### config.mk
export PLATFORM = ihp-sg13g2
export DESIGN_NAME = if_id_fetch_stage
export DESIGN_NICKNAME = d
export VERILOG_FILES = /design/src/rtl/if_id_fetch_stage.sv
export SDC_FILE = /design/constraint.sdc
export NUM_CORES = 1
export LEC_CHECK = 0
export ABC_AREA = 1
export BUFFER_PORTS_ARGS = -buffer_cell sg13g2_buf_2
export CORE_ASPECT_RATIO = 0.75
export CORE_MARGIN = 25
export CORE_UTILIZATION = 27
export CTS_CLUSTER_SIZE = 6
export DETAILED_ROUTE_END_ITERATION = 12
export GPL_ROUTABILITY_DRIVEN = 0
export GPL_TIMING_DRIVEN = 0
export PLACE_DENSITY_LB_ADDON = 0.3
export REMOVE_ABC_BUFFERS = 1
export SYNTH_ARGS = -nofsm -noshare
export SYNTH_HDL_FRONTEND = slang
export SYNTH_SLANG_ARGS = --single-unit
### constraint.sdc
create_clock -name clk -period 2.5 [get_ports clk]
set_clock_uncertainty 0.15 [all_clocks]
set_input_delay 0.125 -clock clk [delete_from_list [all_inputs] [get_ports clk]]
set_output_delay 0.125 -clock clk [all_outputs]
set_load 0.005 [all_outputs]
### src/rtl/if_id_fetch_stage.sv
// IF stage PC register plus IF/ID pipeline register with RUN/STALL/FLUSH state; IF_ID_PERF_EN adds stall/flush counters.
// Latency: out_Instruction/out_PC_4 follow out_FetchPC by one cycle; redirect/stall take effect on the next edge.
// Backpressure: in_Stall holds PC and IF/ID unchanged; in_Redirect has priority and injects a bubble (NOP, out_Valid=0).
module if_id_fetch_stage #(
    parameter int               NBits    = 32,
    parameter logic [NBits-1:0] RESET_PC = NBits'(32'h0040_0000)
) (
    input  logic             clk,
    input  logic             reset,
    input  logic             in_Stall,
    input  logic             in_Redirect,
    input  logic [NBits-1:0] in_RedirectPC,
    input  logic [NBits-1:0] in_Instruction,
    output logic [NBits-1:0] out_FetchPC,
    output logic [NBits-1:0] out_PC_4,
    output logic [NBits-1:0] out_Instruction,
    output logic             out_Valid,
    output logic [1:0]       out_State
`ifdef IF_ID_PERF_EN
    ,
    output logic [15:0]      out_StallCount,
    output logic [15:0]      out_FlushCount
`endif
);

    typedef enum logic [1:0] {
        RUN   = 2'd0,
        STALL = 2'd1,
        FLUSH = 2'd2
    } state_t;

    typedef struct packed {
        logic [NBits-1:0] instruction;
        logic [NBits-1:0] pc4;
        logic             valid;
    } ifid_t;

    state_t           state;
    state_t           nextState;
    ifid_t            ifid;
    logic [NBits-1:0] fetchPc;
    logic [NBits-1:0] pcPlus4;
    logic [NBits-1:0] redirectAligned;
    logic             unusedRedirectLsbs;

    // Target is forced word-aligned; the two low bits carry no meaning here.
    assign redirectAligned    = {in_RedirectPC[NBits-1:2], 2'b00};
    assign unusedRedirectLsbs = ^in_RedirectPC[1:0];
    assign pcPlus4            = fetchPc + NBits'(4);

    always_comb begin
        nextState = RUN;
        if (in_Redirect) begin
            nextState = FLUSH;
        end else if (in_Stall) begin
            nextState = STALL;
        end
    end

    always_ff @(posedge clk) begin
        if (reset) begin
            state <= RUN;
        end else begin
            state <= nextState;
        end
    end

    always_ff @(posedge clk) begin
        if (reset) begin
            fetchPc <= RESET_PC;
        end else if (in_Redirect) begin
            fetchPc <= redirectAligned;
        end else if (!in_Stall) begin
            fetchPc <= pcPlus4;
        end
    end

    // A stall holds whatever occupies IF/ID, including a bubble left by a flush.
    always_ff @(posedge clk) begin
        if (reset || in_Redirect) begin
            ifid <= '0;
        end else if (!in_Stall) begin
            ifid.instruction <= in_Instruction;
            ifid.pc4         <= pcPlus4;
            ifid.valid       <= 1'b1;
        end
    end

    assign out_FetchPC     = fetchPc;
    assign out_PC_4        = ifid.pc4;
    assign out_Instruction = ifid.instruction;
    assign out_Valid       = ifid.valid;
    assign out_State       = state;

`ifdef IF_ID_PERF_EN
    logic [15:0] stallCount;
    logic [15:0] flushCount;

    always_ff @(posedge clk) begin
        if (reset) begin
            stallCount <= '0;
            flushCount <= '0;
        end else begin
            if (nextState == STALL && stallCount != 16'hFFFF) begin
                stallCount <= stallCount + 16'd1;
            end
            if (nextState == FLUSH && flushCount != 16'hFFFF) begin
                flushCount <= flushCount + 16'd1;
            end
        end
    end

    assign out_StallCount = stallCount;
    assign out_FlushCount = flushCount;
`endif

endmodule

* After elaboration in Yosys (flattened, before gate mapping) *
Index checks and enable logic that the tools add are counted.

word-level totals
  flip-flop bits (word level) = 99
  input bits = 68

operators by class
  equality and inequality tests = 1
  reductions and logical operators = 2
  mux-type cells = 4
  add/subtract/negate cells = 1

operators with widths
  cell                                                    count
  two-way mux 32 bit                                      2
  adder 32 x 3 -> 32 bit (second input constant)          1
  two-way mux 2 bit                                       1
  inequality test 2 x 1 -> 1 bit (second input constant)  1
  OR reduction 2 bit                                      1
  logical OR 1 bit                                        1
  two-way mux 1 bit                                       1

* Logic depth before layout (Yosys ltp) *
Gate-level depths: netlist (run 1).

  word-level depth = 3
  mapped depth = 14
  mapped depth without buffers = 14

* Worst setup path before layout (run 1) *
OpenSTA, ideal clock, no wires.

  path type = register -> register
  start point = register fetchPc[3], in the netlist out_FetchPC[3]
  end point = register fetchPc[31], in the netlist out_FetchPC[31]
  setup time = 0.119 ns
  data required time = 2.231 ns
  slack = 0.109 ns
  cell stages (with the launch flop) = 15
  arrival = 2.122 ns
  clock period less this slack = 2.391 ns
  cell sequence = dfrbpq_1 -> nand3_1 -> nor3_2 -> nand4_1 -> nor3_2 -> nand4_1 -> nor3_2 -> nand4_1 -> nor3_2 -> nand4_1 -> nor3_2 -> nand3_1 -> nand2b_2 -> nand3_1 -> nand2_1

between the ends
  word-level cells in the longest chain between the ends = 3

ends and longest elaborated chain
  item                      RTL line  RTL
  start: declaration        41        logic [NBits-1:0] fetchPc;
  start signal: assignment  72        fetchPc <= redirectAligned;
  start signal: assignment  74        fetchPc <= pcPlus4;
  adder 32 x 3 -> 32 bit    49        assign pcPlus4 = fetchPc + NBits'(4);
  two-way mux 32 bit        73        end else if (!in_Stall) begin
  two-way mux 32 bit        71        end else if (in_Redirect) begin

No other way between the ends. The select of a mux whose other input is x is not followed.
A chain may end at the register's enable or synchronous reset.

* Worst setup path after layout (run 1) *
  start point = register fetchPc[2], in the netlist out_FetchPC[2]
  end point = register ifid, in the netlist out_PC_4[31]

between the ends
  word-level cells in the longest chain between the ends = 1

ends and longest elaborated chain
  item                    RTL line  RTL
  adder 32 x 3 -> 32 bit  49
  end: declaration        40        ifid_t ifid;

No other way between the ends.

==> reports/metrics.cfg, run 1 <==
[cts]
clock_latency_ps = 300
cts_made_buffers = 17
htreeDepth = 4
clk_path_buf_depth = 2
clkTransAtPathRegs_ps = 30
cts_sinks = 95
cts_tree = done
root_buffer = buf_8

[die]
core_area_sq_mm = 0.0278
rows = 38
die_area_sq_mm = 0.0477
start_util_pct = 27.4
die_w_um = 244
ios = 167
die_height_um = 195
taps = 0

[critical_path]
max_stage_delay_ps = 190
worstSetupEndpointType = register
crit_path_max_fanout = 5
path_class = register to register
path_cells = nand3_1 > nor3_2 > buf_1 > nand4_1 > buf_2 > nor3_2 > nand4_1 > buf_2 > nor3_2 > nand4_1 > nor3_2 > nand4_1 > buf_2 > nor3_2 > buf_8 > nand3_1 > nand2b_2 > nand3_1 > nand2_1
cpMostUsedCell = nor3_2
required_ps = 2530
cpMaxStageDelayCell = dfrbpq_2
cp-start-kind = register
worst_ep_arrival_time_ps = 2480

[detailed_routing]
drtIter0Drc = 176
avgViaCountPerCell = 4.82
drtAntennaViolNets = 0
wl_per_cell_um = 25.3
drt_wl_total_mm = 22.0
drc = 0
drt-pass1-iter-count = 4
dr_total_vias = 4199

[synth]
synth_comb_area_leader = compound AO/OA/AOI/OAI gates
yosys_warnings = 1
synth_compound_area_share_pct = 15.6
synth_top_area_share_pct = 61.1
synth_top_flop_cell = dfrbpq_1
yosys-mux-area-fraction_pct = 0
yosysSeqAreaShare_pct = 61.1
synthTopCellsByArea = dfrbpq_1 61%, o21ai_1 7.3%, inv_1 6.4%
yosysUniqueCellTypes = 18
synthSimpleGateAreaFrac_pct = 14.2
syn_area_per_cell_sq_um = 16.5
synth_top_area_cell = dfrbpq_1
synthesis.area_sq_mm = 0.00762
synthTopCellsByCount = 95 x dfrbpq_1, 89 x inv_1, 61 x o21ai_1, 55 x nand2_1, 34 x a21oi_1
synth-seq-cells = 95
yosysMostFrequentCell = dfrbpq_1
synth_cells = 463
synth-xor-area-share_pct = 0

[job]
drv_cap = 0

[timing]
tightestPinTransition_ps = 237
fin_ws_ps = 46.8
fmax_mhz = 408
grt_setup_unrepaired = yes
min_period_ps = 2450
timing.final.crit_share_pct = 98.1
drv_fanout = 1
hold_viol_final = 0
maxSlewHeadroom_pct = 90.6
finalSetupViolCount = 0
drv_slew = 0

[power_and_ir_drop]
power.density_mw_per_mm2 = 318
p_leak_uw = 1.05
peakVddDrop_uv = 10500

[cells_and_area]
nets = 940
drive_above_1_share_pct = 23.2
area_delta_synth_final_pct = 59.4
fin_area_sq_mm = 0.0121
fillCellCount = 1721
instances_no_fill = 871
antenna_cells = 0

[place]
dp_slack_ps = -540
port-buffer-count = 160
hpwlAfterDp_mm = 16.4
placed_cell_area_sq_mm = 0.00984
dpl.cell_count = 730

[global_routing]
grt_max_degree = 17
grt_pass1_wl_mm = 32.6
antenna_found_initial = 0
grt_pass1_vias = 4549
grt_overflow = 0
grt_usage_pct = 6.15

[hold_path]
hp-class = register to register

[outcome]
status = finished, violations left
violations = max-fanout violations

==> worst paths after layout <==
check	from	endpoint	slack (ps)	cells past startpoint
setup reg to reg	out_FetchPC[2]	out_PC_4[31]	50	19
setup / recovery	out_FetchPC[2]	out_PC_4[31]	50	19
hold / removal	out_PC_4[31]	out_PC_4[31]	140	2
hold reg to reg	out_PC_4[31]	out_PC_4[31]	140	2
==> through the flow <==
stage               setup TNS (ps)  total power [uW]  utilization, %  hold WS, ps
CTS                           -132              3900            43.8          146
finish                           0              3870            43.7          139
global placement            -90700              2380            34.5          134
global route                 -2870              3990            43.7          155
detailed placement           -6930              2390            35.4          137
floorplan                    -4920              2260               -         54.6
==> logic make-up after synthesis <==
group,Yosys count
simple gates,127
compound gates,125
buf+inv,114
flops,95
other cells,2
==> worst max-delay path: cells and delay by family, from the launching register on <==
family / cells / cell delay, ps
AND/OR/NAND/NOR: 14 / 1450
buffers and inverters: 5 / 530
flip-flops: 1 / 190
==> metal layers <==
metal	vias to the layer above	track usage [%]	routed length, um
Metal1	2310	-	-
Metal2	1848	14.6	11700
Metal3	41	10.4	10100
Metal4	0	0	199
Metal5	-	0	0
==> timing repair <==
item,CTS,global route
setup buffers,67,33
pin swaps,9,12
gates resized for setup,5,12
endpoints found under the hold margin,64,0
gates cloned,0,0
endpoints found under the setup margin,20,48
hold buffers,66,0
==> cell type report <==
type | count | area (sq um) | share of cell area, %
clock buffer | 17 | 749 | 6.17
sequential | 95 | 4660 | 38.4
timing repair buffer | 318 | 3230 | 26.6
tie | 99 | 719 | 5.92
clock inverter | 1 | 5.44 | 0.0448
multi-input combinational | 252 | 2300 | 18.9
inverter | 89 | 488 | 4.02
==> report_power, final <==
group	internal, uW	total (uW)	switching, uW
Clock	958	1430	468
Sequential	2130	2160	27.8
Combinational	147	280	133
==> registers in the layout, summed over array words and instances (netlist names) <==
signal and flops:
out_Instruction 32, out_FetchPC 30, out_PC_4 30, out_State 2, out_Valid 1
==> layout by cell type (no fill, tap or decap), drive strengths merged, types with 18 or more instances in the layout <==
cell type      n
buf          269
tiehi         95
dfrbpq        95
inv           90
dlygate4sd3   66
o21ai         61
nand2         55
a21oi         34
nand3         33
a22oi         29
nand2b        18
No activity file was read; power rests on OpenSTA's default activity.
==> run 2, diff against run 1 <==
Settings changed: CORE_MARGIN 25 to 17, RECOVER_POWER from default to 25.
==> run 2 against run 1 <==
  * Utilization grew 1.3 points
  * Wire length is 6.3% lower
  * Combinational power shrank 3%
  * The flow still finishes with violations (max-fanout violations)
  * Global-route usage increased by 0.67 points
  * Register-to-register slack about the same
  * Setup slack got worse by 1.1 ps
  * Critical path depth is the same
==> reports/metrics.cfg, run 2 (synthesis gave the netlist of run 1 again) <==
[detailed_routing]
drc = 0
wl_per_cell_um = 23.4
drtAntennaViolNets = 0
avgViaCountPerCell = 4.88
drtIter0Drc = 153
dr_total_vias = 4315
drt-pass1-iter-count = 4
drt_wl_total_mm = 20.7

[global_routing]
grt_max_degree = 17
antenna_found_initial = 0
grt_pass1_vias = 4582
grt_usage_pct = 6.82
grt_pass1_wl_mm = 31.0
metal4_usage_pct = 0.284
grt_overflow = 0
grt_util_metal2_pct = 16.8
metal3_usage_pct = 10.9
grt-busiest-layer = Metal2

[timing]
maxSlewHeadroom_pct = 90.1
hold_viol_final = 0
fin_ws_ps = 45.6
finalSetupViolCount = 0
grt_setup_unrepaired = yes
min_period_ps = 2450
tns_ps = 0
timing.final.crit_share_pct = 98.2
drv_slew = 0
drv_fanout = 1
fmax_mhz = 407
tightestPinTransition_ps = 247

[critical_path]
path_delay_family = simple AND/OR/NAND/NOR gates
worstSetupEndpointType = register
cpMaxStageDelayCell = dfrbpq_2
required_ps = 2530
cp-start-kind = register
regToRegSetupSlack_ps = 50
path_class = register to register
worst_ep_arrival_time_ps = 2480
rr_worst_depth = 19
max_stage_delay_ps = 190
cpMostUsedCell = nor3_2
path_cells = nand3_1 > nor3_2 > nand4_1 > buf_2 > nor3_2 > nand4_1 > buf_2 > nor3_2 > nand4_1 > buf_2 > nor3_2 > nand4_1 > buf_4 > nor3_2 > buf_8 > nand3_1 > nand2b_2 > nand3_1 > nand2_1
critPathBufInv = 5
cp.depth = 19
crit_path_max_fanout = 5

[cells_and_area]
area_delta_synth_final_pct = 59.7
layout_commonest_cell = buf_1
largest_register_ffs = 32
utilization_pct = 45.0
drive_above_1_share_pct = 18.3
antenna_cells = 0
nets = 953
fillCellCount = 1645
instances_no_fill = 884
final_cell_mix = 142 x buf_1, 122 x buf_2, 95 x tiehi, 92 x dfrbpq_1, 86 x inv_1

[die]
die_w_um = 228
die_area_sq_mm = 0.0409
ios = 167
taps = 0
core_area_sq_mm = 0.0271
die_height_um = 179
rows = 37
start_util_pct = 28.2

[place]
dp_slack_ps = -586
dpl.cell_count = 731
port-buffer-count = 160
hpwlAfterDp_mm = 14.9

[outcome]
violations = max-fanout violations
status = finished, violations left

[hold_path]
whs_path_depth = 2
hp-class = register to register

[cts]
clkTransAtPathRegs_ps = 30
clk_path_buf_depth = 2
clock_latency_ps = 300
cts_made_buffers = 17
cts_sinks = 95
root_buffer = buf_8
htreeDepth = 4
cts_tree = done

[power_and_ir_drop]
power.density_mw_per_mm2 = 317
p_leak_uw = 1.01
peakVddDrop_uv = 7990

[job]
drv_cap = 0

run 2: cell types whose count changed in the layout (fill, tap and decap cells not counted), sizes merged:
cell and delta:
buf +14, dlygate4sd3 -1
run 2: layout make-up:
| cell class | count | area, sq um | area share, % |
|---|---|---|---|
| repair buffers | 331 | 3240 | 26.6 |
| clock buffers | 17 | 749 | 6.16 |
| multi-input cells | 252 | 2310 | 19.0 |
| tie cells | 99 | 719 | 5.91 |
| flip-flops and latches | 95 | 4660 | 38.3 |
| inverters | 89 | 492 | 4.04 |
| clock inverters | 1 | 5.44 | 0.0447 |
run 2: path summary, 6_finish.rpt:
check                 start         endpoint
min            out_PC_4[31]     out_PC_4[31]
max reg2reg  out_FetchPC[2]  out_FetchPC[31]
min reg2reg    out_PC_4[31]     out_PC_4[31]
max          out_FetchPC[2]  out_FetchPC[31]
run 2: through the flow:
stage,hold slack [ps],area [sq um],total power (uW)
global route,153,12200,3980
finish,139,12200,3850
global placement,134,9590,2370
detailed placement,137,9850,2380
floorplan,54.6,8130,2260
CTS,147,12300,3890
run 2: worst reg2reg max path, delay by kind of cell (launching register included):
kind | cells | stage delay, ps
DFF | 1 | 190
buffers and inverters | 5 | 560
and+or+nand+nor | 14 | 1460
run 2: what timing repair did:
item,4_1_cts,5_1_grt
hold buffers,65,0
setup buffers,77,13
setup endpoints to repair,20,42
gates resized for setup,15,8
pin swaps,9,11
endpoints found under the hold margin,64,0
run 2: power by group:
| group | internal (uW) | total (uW) | switching, uW |
|---|---|---|---|
| registers | 2130 | 2160 | 27.9 |
| logic | 143 | 272 | 129 |
| clock network | 958 | 1420 | 463 |
| total | 3230 | 3850 | 620 |
run 2: routing by layer:
metal,vias up,wire length [um]
Metal5,-,5
Metal4,2,566
Metal3,89,9060
Metal2,1893,11000
Metal1,2331,-
==> run 3, diff against run 2 <==
Settings changed: MAX_ROUTING_LAYER from default to Metal4, REMOVE_ABC_BUFFERS 1 to default.
==> run 3 against run 2 <==
  * Setup slack better by 43 ps
  * Die area stayed put
  * Global-route usage is 3.3 points higher
  * The run still ends with max-fanout violations unresolved
  * Register-to-register slack better by 40 ps
  * Clock power hardly changed
==> reports/metrics.cfg, run 3 (synthesis gave the netlist of run 1 again) <==
[hold_path]
whs_path_depth = 2
hold_end = out_PC_4[31]
hp-class = register to register
hp-start = out_PC_4[31]

[timing]
maxSlewHeadroom_pct = 88.9
timing.final.crit_share_pct = 96.5
drv_fanout = 1
drv_slew = 0
fmax_mhz = 415
grt_setup_unrepaired = yes
hold_viol_final = 0
finalSetupViolCount = 0
tightestPinTransition_ps = 279
min_period_ps = 2410

[detailed_routing]
wl_per_cell_um = 24.1
drt_wl_total_mm = 21.8
avgViaCountPerCell = 4.84
drtAntennaViolNets = 0
drc = 0
dr_total_vias = 4381
drtIter0Drc = 135
drt-pass1-iter-count = 4

[critical_path]
worstSetupEndpointType = register
path_class = register to register
crit_path_max_fanout = 5
critPathLaunch = out_FetchPC[4]
r2r-end = out_PC_4[30]
max_stage_delay_ps = 190
path_cells = nand3_1 > nor3_2 > nand4_1 > buf_2 > nor3_2 > nand4_1 > nor3_2 > nand4_1 > buf_4 > nor3_2 > nand4_1 > nor3_2 > nand3_1 > buf_1 > nand3_1 > o21ai_1
cpMostUsedCell = nor3_2
cpMaxStageDelayCell = dfrbpq_2
required_ps = 2520
rr_worst_depth = 16
critPathBufInv = 3
worst_ep_arrival_time_ps = 2430
regToRegSetupSlack_ps = 90
reg2reg_from = out_FetchPC[4]
path_delay_family = simple AND/OR/NAND/NOR gates
cp-start-kind = register

[global_routing]
grt_max_degree = 17
grt_pass1_vias = 4780
antenna_found_initial = 0
grt_usage_pct = 10.2
grt_pass1_wl_mm = 33.2
grt_overflow = 0

[cts]
cts_tree = done
clkTransAtPathRegs_ps = 30
htreeDepth = 4
cts_made_buffers = 17
clock_latency_ps = 300
clk_path_buf_depth = 2
cts_sinks = 95
root_buffer = buf_8

[cells_and_area]
area_delta_synth_final_pct = 61.8
multi_input_area_sq_mm = 0.00230
drive_above_1_share_pct = 16.9
utilization_pct = 45.6
nets = 975
fin_area_sq_mm = 0.0123
antenna_cells = 0
largest_register_ffs = 32
instances_no_fill = 906
seqCellArea_sq_mm = 0.00466
fillCellCount = 1661
final_cell_mix = 165 x buf_1, 118 x buf_2, 95 x tiehi, 92 x dfrbpq_1, 88 x inv_1
layout_commonest_cell = buf_1

[place]
placed_cell_area_sq_mm = 0.00993
dpl.cell_count = 742
port-buffer-count = 160
hpwlAfterDp_mm = 16.0

[power_and_ir_drop]
power.density_mw_per_mm2 = 313
p_leak_uw = 0.997
peakVddDrop_uv = 4330

[outcome]
status = finished, violations left
violations = max-fanout violations

[die]
rows = 37
ios = 167
taps = 0
die_w_um = 228
start_util_pct = 28.2
die_area_sq_mm = 0.0409
die_height_um = 179
core_area_sq_mm = 0.0271

[job]
drv_cap = 0

run 3: cell type report:
| type | instances | share of cell area (%) |
|---|---|---|
| Buffer | 25 | 1.53 |
| Clock buffer | 17 | 6.08 |
| Clock inverter | 1 | 0.0442 |
| Inverter | 89 | 3.96 |
| Multi-Input combinational cell | 252 | 18.6 |
| Sequential cell | 95 | 37.8 |
| Tie cell | 99 | 5.83 |
| Timing Repair Buffer | 328 | 26.1 |
run 3: report_power, final:
| part | switching [uW] | total (uW) | internal (uW) |
|---|---|---|---|
| clock network | 462 | 1420 | 958 |
| registers | 27.2 | 2160 | 2130 |
| logic | 133 | 281 | 148 |
run 3: per-layer routing:
| metal | wire length, um | up-vias | track usage, % |
|---|---|---|---|
| Metal2 | 11500 | 1913 | 18.1 |
| Metal3 | 9680 | 97 | 11.8 |
| Metal5 | 0 | - | - |
| Metal4 | 685 | 0 | 0.142 |
| Metal1 | - | 2371 | - |
run 3: tightest hold or removal path, stage by stage, from the launching register on:
cell and delay, ps:
dfrbpq_1 170, nand2_1 40, nand2_1 40
run 3: through the flow:
step	hold WS, ps	setup slack [ps]	power [uW]	setup TNS, ps
after CTS	147	-49.8	3900	-229
final	141	88.2	3860	0
after global placement	134	-599	2380	-8400
after global routing	161	-146	4000	-999
after floorplan	52.4	109	2260	0
after detailed placement	138	-623	2390	-8890
run 3: how the worst max path moves through the flow:
| stage | to | slack (ps) | depth (start not counted) |
|---|---|---|---|
| floorplan | out_FetchPC[31] | 110 | 14 |
| CTS | out_PC_4[31] | -50 | 16 |
| global placement | out_PC_4[31] | -600 | 14 |
| finish | out_PC_4[30] | 90 | 16 |
| global route | out_PC_4[31] | -150 | 16 |
| detailed placement | out_PC_4[31] | -620 | 14 |
run 3: repair_timing:
action	in CTS	in global routing
hold endpoints to repair	65	0
setup buffers	105	12
pin swaps	9	12
cloned	0	0
setup endpoints to repair	22	50
resized for setup	6	6
hold buffers	68	0
